--- config.mk ---
export PLATFORM = ihp-sg13g2
export DESIGN_NAME = uart_rx_os
export DESIGN_NICKNAME = d
export VERILOG_FILES = /design/src/rtl/uart_rx_os.sv
export SDC_FILE = /design/constraint.sdc
export NUM_CORES = 1
export LEC_CHECK = 0
export BUFFER_PORTS_ARGS = -buffer_cell sg13g2_buf_2
export CAP_MARGIN = 30
export CORE_ASPECT_RATIO = 1.4
export CORE_UTILIZATION = 62
export DETAILED_ROUTE_END_ITERATION = 6
export GPL_TIMING_DRIVEN = 0
export PLACE_DENSITY = 0.91
export SLEW_MARGIN = 0
export SYNTH_ARGS = -nofsm -noshare
export SYNTH_HDL_FRONTEND = slang
export SYNTH_SLANG_ARGS = --single-unit
export TNS_END_PERCENT = 1
--- constraint.sdc ---
create_clock -name clk -period 2.9 [get_ports clk]
set_input_delay 0.58 -clock clk [delete_from_list [all_inputs] [get_ports clk]]
set_output_delay 0.58 -clock clk [all_outputs]
set_load 0.03 [all_outputs]
--- src/rtl/uart_rx_os.sv ---
// rtl/uart_rx_os.sv - oversampling UART receiver with majority vote, parity/framing flags, overrun and break detection
module uart_rx_os #(
    parameter int CLOCK_FREQ = 38400000,
    parameter int BAUD_RATE  = 9600,
    parameter int OVERSAMPLE = 16,
    parameter int DATA_BITS  = 8,
    parameter int PARITY     = 0,
    parameter int STOP_BITS  = 1
) (
    input  logic                 clk,
    input  logic                 rst,
    input  logic                 rx,
    input  logic                 soft_reset,
    output logic [DATA_BITS-1:0] data,
    output logic                 valid,
    input  logic                 ready,
    output logic                 parity_err,
    output logic                 frame_err,
    output logic                 overrun,
    output logic                 break_det,
    output logic                 busy
);

    localparam int DIV = CLOCK_FREQ / (BAUD_RATE * OVERSAMPLE);
    localparam int CW  = (DIV > 1) ? $clog2(DIV) : 1;
    localparam int SW  = $clog2(OVERSAMPLE);

    localparam logic [SW-1:0] SC_LO  = SW'(OVERSAMPLE / 2 - 1);
    localparam logic [SW-1:0] SC_MID = SW'(OVERSAMPLE / 2);
    localparam logic [SW-1:0] SC_HI  = SW'(OVERSAMPLE / 2 + 1);
    localparam logic [SW-1:0] SC_END = SW'(OVERSAMPLE - 1);

    if (DIV < 1) begin : g_bad_div
        $error("uart_rx_os: CLOCK_FREQ too low for BAUD_RATE * OVERSAMPLE");
    end
    if (OVERSAMPLE < 8 || (OVERSAMPLE % 2) != 0) begin : g_bad_os
        $error("uart_rx_os: OVERSAMPLE must be even and >= 8");
    end
    if (DATA_BITS < 5 || DATA_BITS > 9 || PARITY < 0 || PARITY > 2 ||
        STOP_BITS < 1 || STOP_BITS > 2) begin : g_bad_fmt
        $error("uart_rx_os: unsupported frame format");
    end

    typedef enum logic [2:0] {
        S_IDLE,
        S_START,
        S_DATA,
        S_PARITY,
        S_STOP,
        S_WAIT_HIGH
    } state_t;

    state_t               state_q, state_d;
    logic [CW-1:0]        div_q, div_d;
    logic [1:0]           sync_q, sync_d;
    logic [SW-1:0]        sc_q, sc_d;
    logic [3:0]           bit_q, bit_d;
    logic [1:0]           smp_q, smp_d;
    logic [DATA_BITS-1:0] shreg_q, shreg_d;
    logic                 ones_q, ones_d;
    logic                 perr_q, perr_d;
    logic                 ferr_q, ferr_d;
    logic [DATA_BITS-1:0] data_q, data_d;
    logic                 valid_q, valid_d;
    logic                 pe_q, pe_d;
    logic                 fe_q, fe_d;
    logic                 ovr_q, ovr_d;
    logic                 brk_q, brk_d;

    logic tick;
    logic rx_s;
    logic bit_val;
    logic frame_done;
    logic stop_ferr;
    logic is_break;

    always_comb begin
        tick   = (div_q == CW'(DIV - 1));
        div_d  = tick ? '0 : div_q + CW'(1);
        sync_d = {sync_q[0], rx};
    end

    assign rx_s    = sync_q[1];
    assign bit_val = (smp_q[0] & smp_q[1]) | (smp_q[0] & rx_s) | (smp_q[1] & rx_s);

    always_comb begin
        state_d    = state_q;
        sc_d       = sc_q;
        bit_d      = bit_q;
        smp_d      = smp_q;
        shreg_d    = shreg_q;
        ones_d     = ones_q;
        perr_d     = perr_q;
        ferr_d     = ferr_q;
        data_d     = data_q;
        pe_d       = pe_q;
        fe_d       = fe_q;
        ovr_d      = ovr_q;
        brk_d      = 1'b0;
        valid_d    = valid_q & ~ready;
        frame_done = 1'b0;
        stop_ferr  = ferr_q | ~bit_val;
        // ones_q covers every earlier bit of the frame, so break needs only the final stop bit low too
        is_break   = ~ones_q & ~bit_val;

        if (tick) begin
            case (state_q)
                S_IDLE: begin
                    if (!rx_s) begin
                        state_d = S_START;
                        sc_d    = '0;
                        bit_d   = '0;
                        ones_d  = 1'b0;
                        perr_d  = 1'b0;
                        ferr_d  = 1'b0;
                    end
                end
                S_WAIT_HIGH: begin
                    if (rx_s) begin
                        state_d = S_IDLE;
                        sc_d    = '0;
                    end
                end
                default: begin
                    sc_d = sc_q + SW'(1);
                    if (sc_q == SC_LO)  smp_d[0] = rx_s;
                    if (sc_q == SC_MID) smp_d[1] = rx_s;
                    if (sc_q == SC_HI) begin
                        case (state_q)
                            S_START: begin
                                if (bit_val) begin
                                    state_d = S_IDLE;
                                    sc_d    = '0;
                                end
                            end
                            S_DATA: begin
                                shreg_d = {bit_val, shreg_q[DATA_BITS-1:1]};
                                ones_d  = ones_q | bit_val;
                            end
                            S_PARITY: begin
                                ones_d = ones_q | bit_val;
                                perr_d = (PARITY == 1) ? ~(^shreg_q ^ bit_val) : (^shreg_q ^ bit_val);
                            end
                            S_STOP: begin
                                ones_d     = ones_q | bit_val;
                                ferr_d     = stop_ferr;
                                frame_done = (bit_q == 4'(STOP_BITS - 1));
                            end
                            default: ;
                        endcase
                    end
                    if (sc_q == SC_END) begin
                        sc_d  = '0;
                        bit_d = bit_q + 4'd1;
                        case (state_q)
                            S_START: begin
                                state_d = S_DATA;
                                bit_d   = '0;
                            end
                            S_DATA: begin
                                if (bit_q == 4'(DATA_BITS - 1)) begin
                                    state_d = (PARITY != 0) ? S_PARITY : S_STOP;
                                    bit_d   = '0;
                                end
                            end
                            S_PARITY: begin
                                state_d = S_STOP;
                                bit_d   = '0;
                            end
                            default: ;
                        endcase
                    end
                end
            endcase
        end

        // Completion at the last stop-bit mid tick lets a back-to-back start edge be caught
        if (frame_done) begin
            sc_d = '0;
            if (is_break) begin
                brk_d   = 1'b1;
                state_d = S_WAIT_HIGH;
            end else begin
                state_d = stop_ferr ? S_WAIT_HIGH : S_IDLE;
                if (!valid_q || ready) begin
                    data_d  = shreg_q;
                    pe_d    = perr_q;
                    fe_d    = stop_ferr;
                    valid_d = 1'b1;
                end else begin
                    ovr_d = 1'b1;
                end
            end
        end

        if (soft_reset) begin
            state_d = S_IDLE;
            sc_d    = '0;
            valid_d = 1'b0;
            ovr_d   = 1'b0;
            pe_d    = 1'b0;
            fe_d    = 1'b0;
            brk_d   = 1'b0;
        end
    end

    always_ff @(posedge clk or posedge rst) begin
        if (rst) begin
            state_q <= S_IDLE;
            div_q   <= '0;
            sync_q  <= 2'b11;
            sc_q    <= '0;
            bit_q   <= '0;
            smp_q   <= '0;
            shreg_q <= '0;
            ones_q  <= 1'b0;
            perr_q  <= 1'b0;
            ferr_q  <= 1'b0;
            data_q  <= '0;
            valid_q <= 1'b0;
            pe_q    <= 1'b0;
            fe_q    <= 1'b0;
            ovr_q   <= 1'b0;
            brk_q   <= 1'b0;
        end else begin
            state_q <= state_d;
            div_q   <= div_d;
            sync_q  <= sync_d;
            sc_q    <= sc_d;
            bit_q   <= bit_d;
            smp_q   <= smp_d;
            shreg_q <= shreg_d;
            ones_q  <= ones_d;
            perr_q  <= perr_d;
            ferr_q  <= ferr_d;
            data_q  <= data_d;
            valid_q <= valid_d;
            pe_q    <= pe_d;
            fe_q    <= fe_d;
            ovr_q   <= ovr_d;
            brk_q   <= brk_d;
        end
    end

    assign data       = data_q;
    assign valid      = valid_q;
    assign parity_err = pe_q;
    assign frame_err  = fe_q;
    assign overrun    = ovr_q;
    assign break_det  = brk_q;
    assign busy       = (state_q != S_IDLE);

endmodule

==> impl_metrics.toml, run 1 <==
[clocking]
cts_buffer_depth = 2
hold_buffers = 0
cts.clk_slew.worst_paths_ps = 40
cts_max_level = 3
root_buffer = "buf_4"
clock_latency_ps = 230
tritoncts = "done"
cts_setup_buffers = 0
cts_resized = 0
cts-buffers-inserted = 9
numClockSinks = 47

[placed_design]
globalplace.congestion = 0.449
place_ws_ps = 1180
dpl_cell_area_um2 = 4680
place_hpwl_mm = 5.62
port_buffers = 18

[yosys]
synth_top_area_share_pct = 52.0
syn-instance-count = 251
synth_area_um2 = 4430
yosys_warnings = 1
yosysTopAreaCell = "dfrbpq_1"
yosysSeqAreaShare_pct = 52.0
synth.avg_cell_area_um2 = 17.6
synth.distinct_cells = 31
synthTopCellsByArea = "dfrbpq_1 52%, mux2_1 7.8%, o21ai_1 4.3%, a21oi_1 4.1%, nand3_1 3.7%"
synth_fp_nets = 256
ys_ff_latch = 47

[worst_setup_path]
crit_type = "register to register"
critPathBufInv = 2
endpoint_kind = "register"
worst_path_max_delay_cell = "nor2_2"
max_stage_delay_ps = 270
startpoint_type = "register"
cp_max_fo = 8
cp_top_family = "simple AND/OR/NAND/NOR gates"
cp_data_arrival_time_ps = 1840
cp_cell_sequence = "and4_2, and3_2, buf_8, buf_1, nand3_1, nor2_2, mux2_1"
crit_required_ps = 3000

[routing]
dr_wl_metal3_mm = 2.67
dr.pass1.iters = 4
wl_metal4_um = 685
drcViolationCount = 0
first_iter_violations = 178
wire_per_inst_um = 25.5
wl_mm = 7.41
via_count = 2020
ant_nets = 0
vias_per_cell = 6.94
wl_metal2_mm = 4.04

[hold_path]
hold_class = "register to register"

[layout]
fin_area_um2 = 4820
final_common_cell = "dfrbpq_1"
diodes = 0
register_area_um2 = 2300
drive_gt1_share_pct = 12.4
area.growth.synth_to_final_pct = 8.73
multi_input_area_um2 = 1970
mostFrequentLayoutCells = "47 x dfrbpq_1, 21 x o21ai_1, 20 x buf_1, 20 x a21oi_1, 19 x mux2_1"
fin_nets = 297
nFillCells = 314

[power_and_ir_drop]
ir_drop_mv = 2.15
pwr-share-comb_pct = 1.4
swShare_pct = 12.8
clockPowerShare_pct = 21.8
powerDensity_nw_per_um2 = 235
leakage_uw = 0.163
pwr-share-seq_pct = 76.7
intPower_uw = 988
switchingPower_uw = 145

[sta]
setup_tns_ps = 0
finalSetupViolCount = 0
timing.hold.ws_ps = 196
worst_slew_pin_slew_ps = 321
min_period_over_period_pct = 59.9
min_period_ps = 1740
skew_ps = 6.51
rsz0062_at_grt = "false"
fmax_mhz = 576
slew-limit-headroom_pct = 87.2
drv_slew = 0
finalHoldViolations = 0
timing.final.ws_setup_ps = 1160
drv_fanout = 0

[job]
cap_violations = 0

[global_routing]
grt_max_degree = 9
grtUsageTotal_pct = 7.79
grt_antenna_before_repair = 0
grt_pass1_wl_mm = 12.2
grt-ovfl-total = 0
grt_pass1_vias = 1913

[die]
io_pins = 19
fp.dieArea_um2 = 14400
fp.dieW_um = 106
core-area_um2 = 6980
rows = 26
chipHeight_um = 135
initial_core_util_pct = 63.4
taps = 0

[status]
outcome = "completed"
sequential cells by signal, indices dropped and copies added (netlist names):
name	flops
data	8
div_q	8
shreg_q	8
bit_q	4
sc_q	4
state_q	3
smp_q	2
sync_q	2
break_det	1
ferr_q	1
frame_err	1
ones_q	1
overrun	1
parity_err	1
perr_q	1
valid	1
power groups by stage:
stage	Combinational, µW	Clock, µW	Sequential, µW
finish	16.3	247	869
floorplan	8.53	0	881
global placement	13.0	0	882
detailed placement	16.3	0	881
global route	18.3	274	868
CTS	16.5	253	869
routing by layer:
| layer | GRT usage [%] | part of all wire, % | vias to the layer above |
|---|---|---|---|
| Metal5 | 0 | 0.32 | - |
| Metal4 | 0.168 | 9.2 | 2 |
| Metal3 | 9.28 | 36 | 88 |
| Metal2 | 23.4 | 54 | 924 |
| Metal1 | - | - | 1006 |
worst paths after layout:
check / end / slack [ps] / start / depth (start not counted)
setup / recovery: data[0]$_DFFE_PP0P_ / 1160 / div_q[3]$_DFF_PP0_ / 7
hold / removal: sync_q[1]$_DFF_PP1_ / 200 / sync_q[0]$_DFF_PP1_ / 0
setup reg to reg: data[0]$_DFFE_PP0P_ / 1160 / div_q[3]$_DFF_PP0_ / 7
hold reg to reg: sync_q[1]$_DFF_PP1_ / 200 / sync_q[0]$_DFF_PP1_ / 0
max in group asynchronous: shreg_q[5]$_DFFE_PP0P_ / 1520 / rst / 5
min in group asynchronous: state_q[1]$_DFFE_PP0P_ / 810 / rst / 3
cell type report:
class	instances	area share (%)
sequential	47	47.8
multi-input combinational	181	40.9
timing repair buffer	30	5.20
clock buffer	9	2.71
buffer	9	1.70
inverter	14	1.58
clock inverter	1	0.113
synth_stat cells (all sizes together):
cell type and n:
a21o 3, a21oi 20, a221oi 4, a22oi 4, and2 4, and3 4
and4 2, buf 9, dfrbpq 47, inv 14, mux2 19, nand2 18
nand2b 9, nand3 18, nand3b 2, nand4 6, nor2 12, nor2b 7
nor3 8, nor4 2, o21ai 21, or2 3, or3 2, or4 2
xnor2 11
stage by stage:
step                      util (%)  cells  total power, µW
after floorplan                  -    251              889
after global routing          69.0    291             1160
final                         69.0    291             1130
after global placement        65.8    269              895
after detailed placement      67.0    281              897
after CTS                     69.0    291             1140
kinds of logic (layout without fill, tap and decap cells):
| kind of cell | count (synthesis) | after routing | synth area share [%] |
|---|---|---|---|
| compound gates | 52 | 52 | 11.5 |
| flops | 47 | 47 | 52.0 |
| xor+xnor | 11 | 11 | 3.61 |
| buf+inv | 23 | 63 | 3.56 |
| mux | 19 | 19 | 7.78 |
| simple gates | 99 | 99 | 21.5 |
Note: power is estimated with default switching activity, not from simulation.
==> inputs of run 2 (changes only) <==
--- a/config.mk
+++ b/config.mk
@@ -8,10 +8,10 @@
 export BUFFER_PORTS_ARGS = -buffer_cell sg13g2_buf_2
 export CAP_MARGIN = 30
 export CORE_ASPECT_RATIO = 1.4
-export CORE_UTILIZATION = 62
+export CORE_UTILIZATION = 53
 export DETAILED_ROUTE_END_ITERATION = 6
 export GPL_TIMING_DRIVEN = 0
-export PLACE_DENSITY = 0.91
+export PLACE_DENSITY = 0.83
 export SLEW_MARGIN = 0
 export SYNTH_ARGS = -nofsm -noshare
 export SYNTH_HDL_FRONTEND = slang
==> constraint.sdc (replaced) <==
create_clock -name clk -period 1.5 [get_ports clk]
set_input_delay 0.3 -clock clk [delete_from_list [all_inputs] [get_ports clk]]
set_output_delay 0.3 -clock clk [all_outputs]
set_load 0.03 [all_outputs]
==> impl_metrics.toml, run 2 (same netlist as run 1, synthesis figures left out) <==
[status]
outcome = "completed"

[die]
rows = 28
fp.dieArea_um2 = 16100
chipHeight_um = 143
core-area_um2 = 8130
fp.dieW_um = 112
io_pins = 19
initial_core_util_pct = 54.5
taps = 0

[global_routing]
grt_pass1_vias = 1987
grt_max_degree = 9
grt_antenna_before_repair = 0
grt-ovfl-total = 0
grt_pass1_wl_mm = 12.0
grtUsageTotal_pct = 6.88

[clocking]
cts_max_level = 3
clock_latency_ps = 230
tritoncts = "done"
hold_buffers = 0
cts.clk_slew.worst_paths_ps = 40
cts_buffer_depth = 2
cts-buffers-inserted = 9
root_buffer = "buf_4"
numClockSinks = 47

[worst_setup_path]
cp_max_fo = 8
crit_type = "register to register"
cp_data_arrival_time_ps = 1530
startpoint_type = "register"
endpoint_kind = "register"
crit_required_ps = 1610

[sta]
fmax_mhz = 705
drv_slew = 0
skew_ps = 4.20
slew-limit-headroom_pct = 87.3
setup_tns_ps = 0
min_period_ps = 1420
drv_fanout = 0
finalSetupViolCount = 0
min_period_over_period_pct = 94.5
worst_slew_pin_slew_ps = 318
rsz0062_at_grt = "false"
finalHoldViolations = 0

[placed_design]
port_buffers = 18
globalplace.congestion = 0.448
place_hpwl_mm = 5.61
dpl_cell_area_um2 = 4680
dpl.cell_count = 281

[layout]
final_common_cell = "dfrbpq_1"
diodes = 0
nFillCells = 413
fin_cells = 295
post-route-util_pct = 60.0
mostFrequentLayoutCells = "44 x dfrbpq_1, 21 x buf_1, 21 x o21ai_1"
fin_area_um2 = 4880
drive_gt1_share_pct = 14.6
area.growth.synth_to_final_pct = 10.1
fin_nets = 301

[routing]
first_iter_violations = 195
drcViolationCount = 0
via_count = 1914
ant_nets = 0
wire_per_inst_um = 24.7
dr.pass1.iters = 4
vias_per_cell = 6.49
wl_mm = 7.27

[power_and_ir_drop]
ir_drop_mv = 3.84
finalPower_uw = 2190
powerDensity_nw_per_um2 = 450
leakage_uw = 0.229

[job]
cap_violations = 0

[hold_path]
hold_class = "primary input to register"
## run 2: path summary, 6_finish.rpt
| check | start | end | slack, ps | cells past startpoint |
|---|---|---|---|---|
| min | rx | sync_q[0]$_DFF_PP1_ | 170 | 2 |
| min reg2reg | sync_q[0]$_DFF_PP1_ | sync_q[1]$_DFF_PP1_ | 200 | 0 |
| max | div_q[5]$_DFF_PP0_ | data[6]$_DFFE_PP0P_ | 80 | 8 |
| max in group asynchronous | rst | shreg_q[4]$_DFFE_PP0P_ | 410 | 5 |
| max reg2reg | div_q[5]$_DFF_PP0_ | data[6]$_DFFE_PP0P_ | 80 | 8 |
| min in group asynchronous | rst | state_q[1]$_DFFE_PP0P_ | 530 | 3 |
## run 2: layout make-up
class                   instances  area [µm²]  share of cell area, %
clock inverters                 1        5.44                  0.112
repair buffers                 34         305                   6.25
plain buffers                   9        81.6                   1.67
flip-flops and latches         47        2310                   47.3
clock buffers                   9         131                   2.68
inverters                      14        76.2                   1.56
multi-input cells             181        1970                   40.4
## run 2: report_power, final
group          total [µW]  switching [µW]  internal (µW)
Clock                 482             259            222
Combinational        31.6            24.0           7.57
Sequential           1680            1.57           1680
## run 2: repair_timing
action / CTS / global route
gates resized for setup: 3 / 4
endpoints found under the setup margin: 18 / 18
setup buffers: 2 / 2
pin swaps: 1 / 0
## run 2: critical path, stage by stage, from the launching register on
cell and delay, ps:
dfrbpq_2 220, and4_2 210, and3_2 170, buf_8 90, buf_4 110, nand3_1 130
nor2_2 100, buf_8 110, mux2_1 170
## run 2: metal layers
metal   up-vias  GRT usage [%]  wire length [µm]
Metal1     1017              -                 -
Metal2      850           19.4              4250
Metal3       47           9.17              2740
Metal4        0          0.303               275
Metal5        -              0                 0
## run 2: per-stage QoR
step	hold slack [ps]	worst slack, ps
floorplan	184	171
global placement	185	-170
detailed placement	185	-208
CTS	163	30.0
global route	145	6.15
finish	171	82.2
==> inputs of run 3 (changes only) <==
==> constraint.sdc (replaced) <==
create_clock -name clk -period 1.2 [get_ports clk]
set_input_delay 0.24 -clock clk [delete_from_list [all_inputs] [get_ports clk]]
set_output_delay 0.24 -clock clk [all_outputs]
set_load 0.03 [all_outputs]
==> impl_metrics.toml, run 3 (same netlist as run 1, synthesis figures left out) <==
[clocking]
hold_buffers = 0
root_buffer = "buf_4"
cts_buffer_depth = 2
clock_latency_ps = 240
cts.clk_slew.worst_paths_ps = 50
cts_max_level = 3
numClockSinks = 47
tritoncts = "done"
cts-buffers-inserted = 9

[hold_path]
min_to = "sync_q[0]$_DFF_PP1_"
hold_path.startpoint = "rx"
min_path_cells = 2
hold_class = "primary input to register"

[sta]
skew_ps = 7.46
drv_slew = 0
fmax_mhz = 797
rsz0062_at_grt = "true"
finalHoldViolations = 0
min_period_ps = 1260
min_period_over_period_pct = 105
worst_slew_pin_slew_ps = 234
timing.final.ws_setup_ps = -55.1
slew-limit-headroom_pct = 90.7
drv_fanout = 0
setup_tns_ps = -345
timing.hold.ws_ps = 105
finalSetupViolCount = 12

[global_routing]
gr-usage-metal4_pct = 0.0910
grt_max_degree = 9
grt_pass1_wl_mm = 12.5
grtUsageTotal_pct = 7.10
metal3_usage_pct = 9.03
grt-ovfl-total = 0
grt_antenna_before_repair = 0
gr-usage-metal2_pct = 20.8
grt_pass1_vias = 2015
busiest_layer = "Metal2"

[layout]
multi_input_area_um2 = 2020
final_common_cell = "buf_1"
diodes = 0
fin_area_um2 = 5200
nFillCells = 404
area.growth.synth_to_final_pct = 17.3
fin_nets = 325
drive_gt1_share_pct = 20.6
post-route-util_pct = 63.9
register_area_um2 = 2320
mostFrequentLayoutCells = "46 x buf_1, 35 x dfrbpq_1, 21 x o21ai_1"

[status]
outcome = "complete, but fails checks"
violations = "negative setup slack"

[worst_setup_path]
worst_path_max_delay_cell = "nor4_2"
crit_required_ps = 1310
crit_type = "register to register"
r2r_setup_slack_ps = -60
endpoint_kind = "register"
cp_cell_sequence = "nand2b_2, nor4_2, nand3_1, buf_1, buf_1, o21ai_1, a21oi_1"
r2r-start = "sc_q[2]$_DFFE_PP0P_"
r2r_cells = 7
cp_data_arrival_time_ps = 1370
max_stage_delay_ps = 240
critical_path.startpoint = "sc_q[2]$_DFFE_PP0P_"
startpoint_type = "register"
reg2reg_to = "frame_err$_DFFE_PP0P_"
path_common_cell = "buf_1"
cp_max_fo = 5

[routing]
wl_metal2_mm = 4.41
via_count = 2127
wire_per_inst_um = 24.0
dr.pass1.iters = 4
vias_per_cell = 6.54
wl_metal4_um = 494
dr_wl_metal3_mm = 2.89
wl_mm = 7.80
ant_nets = 0
first_iter_violations = 171
drcViolationCount = 0

[placed_design]
place_ws_ps = -449
port_buffers = 18
place_hpwl_mm = 5.43
globalplace.congestion = 0.453
dpl_cell_area_um2 = 4690

[die]
io_pins = 19
rows = 28
fp.dieArea_um2 = 16100
core-area_um2 = 8130
taps = 0
chipHeight_um = 143
fp.dieW_um = 112
initial_core_util_pct = 54.5

[job]
cap_violations = 0

[power_and_ir_drop]
powerDensity_nw_per_um2 = 544
leakage_uw = 0.213
ir_drop_mv = 3.57
## run 3: how the worst max path moves through the flow
stage / to / slack (ps) / cells after the start
finish: frame_err$_DFFE_PP0P_ / -60 / 7
global route: frame_err$_DFFE_PP0P_ / -120 / 7
CTS: data[5]$_DFFE_PP0P_ / -70 / 8
detailed placement: data[5]$_DFFE_PP0P_ / -450 / 7
global placement: sc_q[1]$_DFFE_PP0P_ / -420 / 2
floorplan: data[0]$_DFFE_PP0P_ / -80 / 6
## run 3: layout make-up
type                            count  area share (%)
Inverter                           14            1.47
Clock buffer                       15            3.35
Clock inverter                      1           0.105
Sequential cell                    47            44.7
Multi-Input combinational cell    181            38.8
Buffer                              7            1.47
Timing Repair Buffer               60            10.1
## run 3: critical path, delay by kind of cell, from the launching register on
kind / cells / cell delay, ps
DFF: 1 / 190
AOI/OAI and AO/OA: 2 / 180
buffers and inverters: 2 / 190
and+or+nand+nor: 3 / 570
## run 3: what timing repair did
item	in CTS	in global routing
resized for setup	18	17
pin swaps	6	10
setup endpoints to repair	36	35
setup buffers	12	18
## run 3: metrics by stage
step	total power (µW)	cells
after CTS	2840	310
after detailed placement	2170	282
final	2830	325
after global routing	2910	325
after global placement	2160	269
after floorplan	2150	251
## run 3: per-layer routing
metal,share of wire (%),up-vias
Metal5,0,-
Metal4,6.3,0
Metal2,57,962
Metal1,-,1067
Metal3,37,98
## run 3: power breakdown
group	internal, µW	switching, µW
Sequential	2100	2.05
Combinational	9.95	30.2
Clock	334	351
Total	2450	383
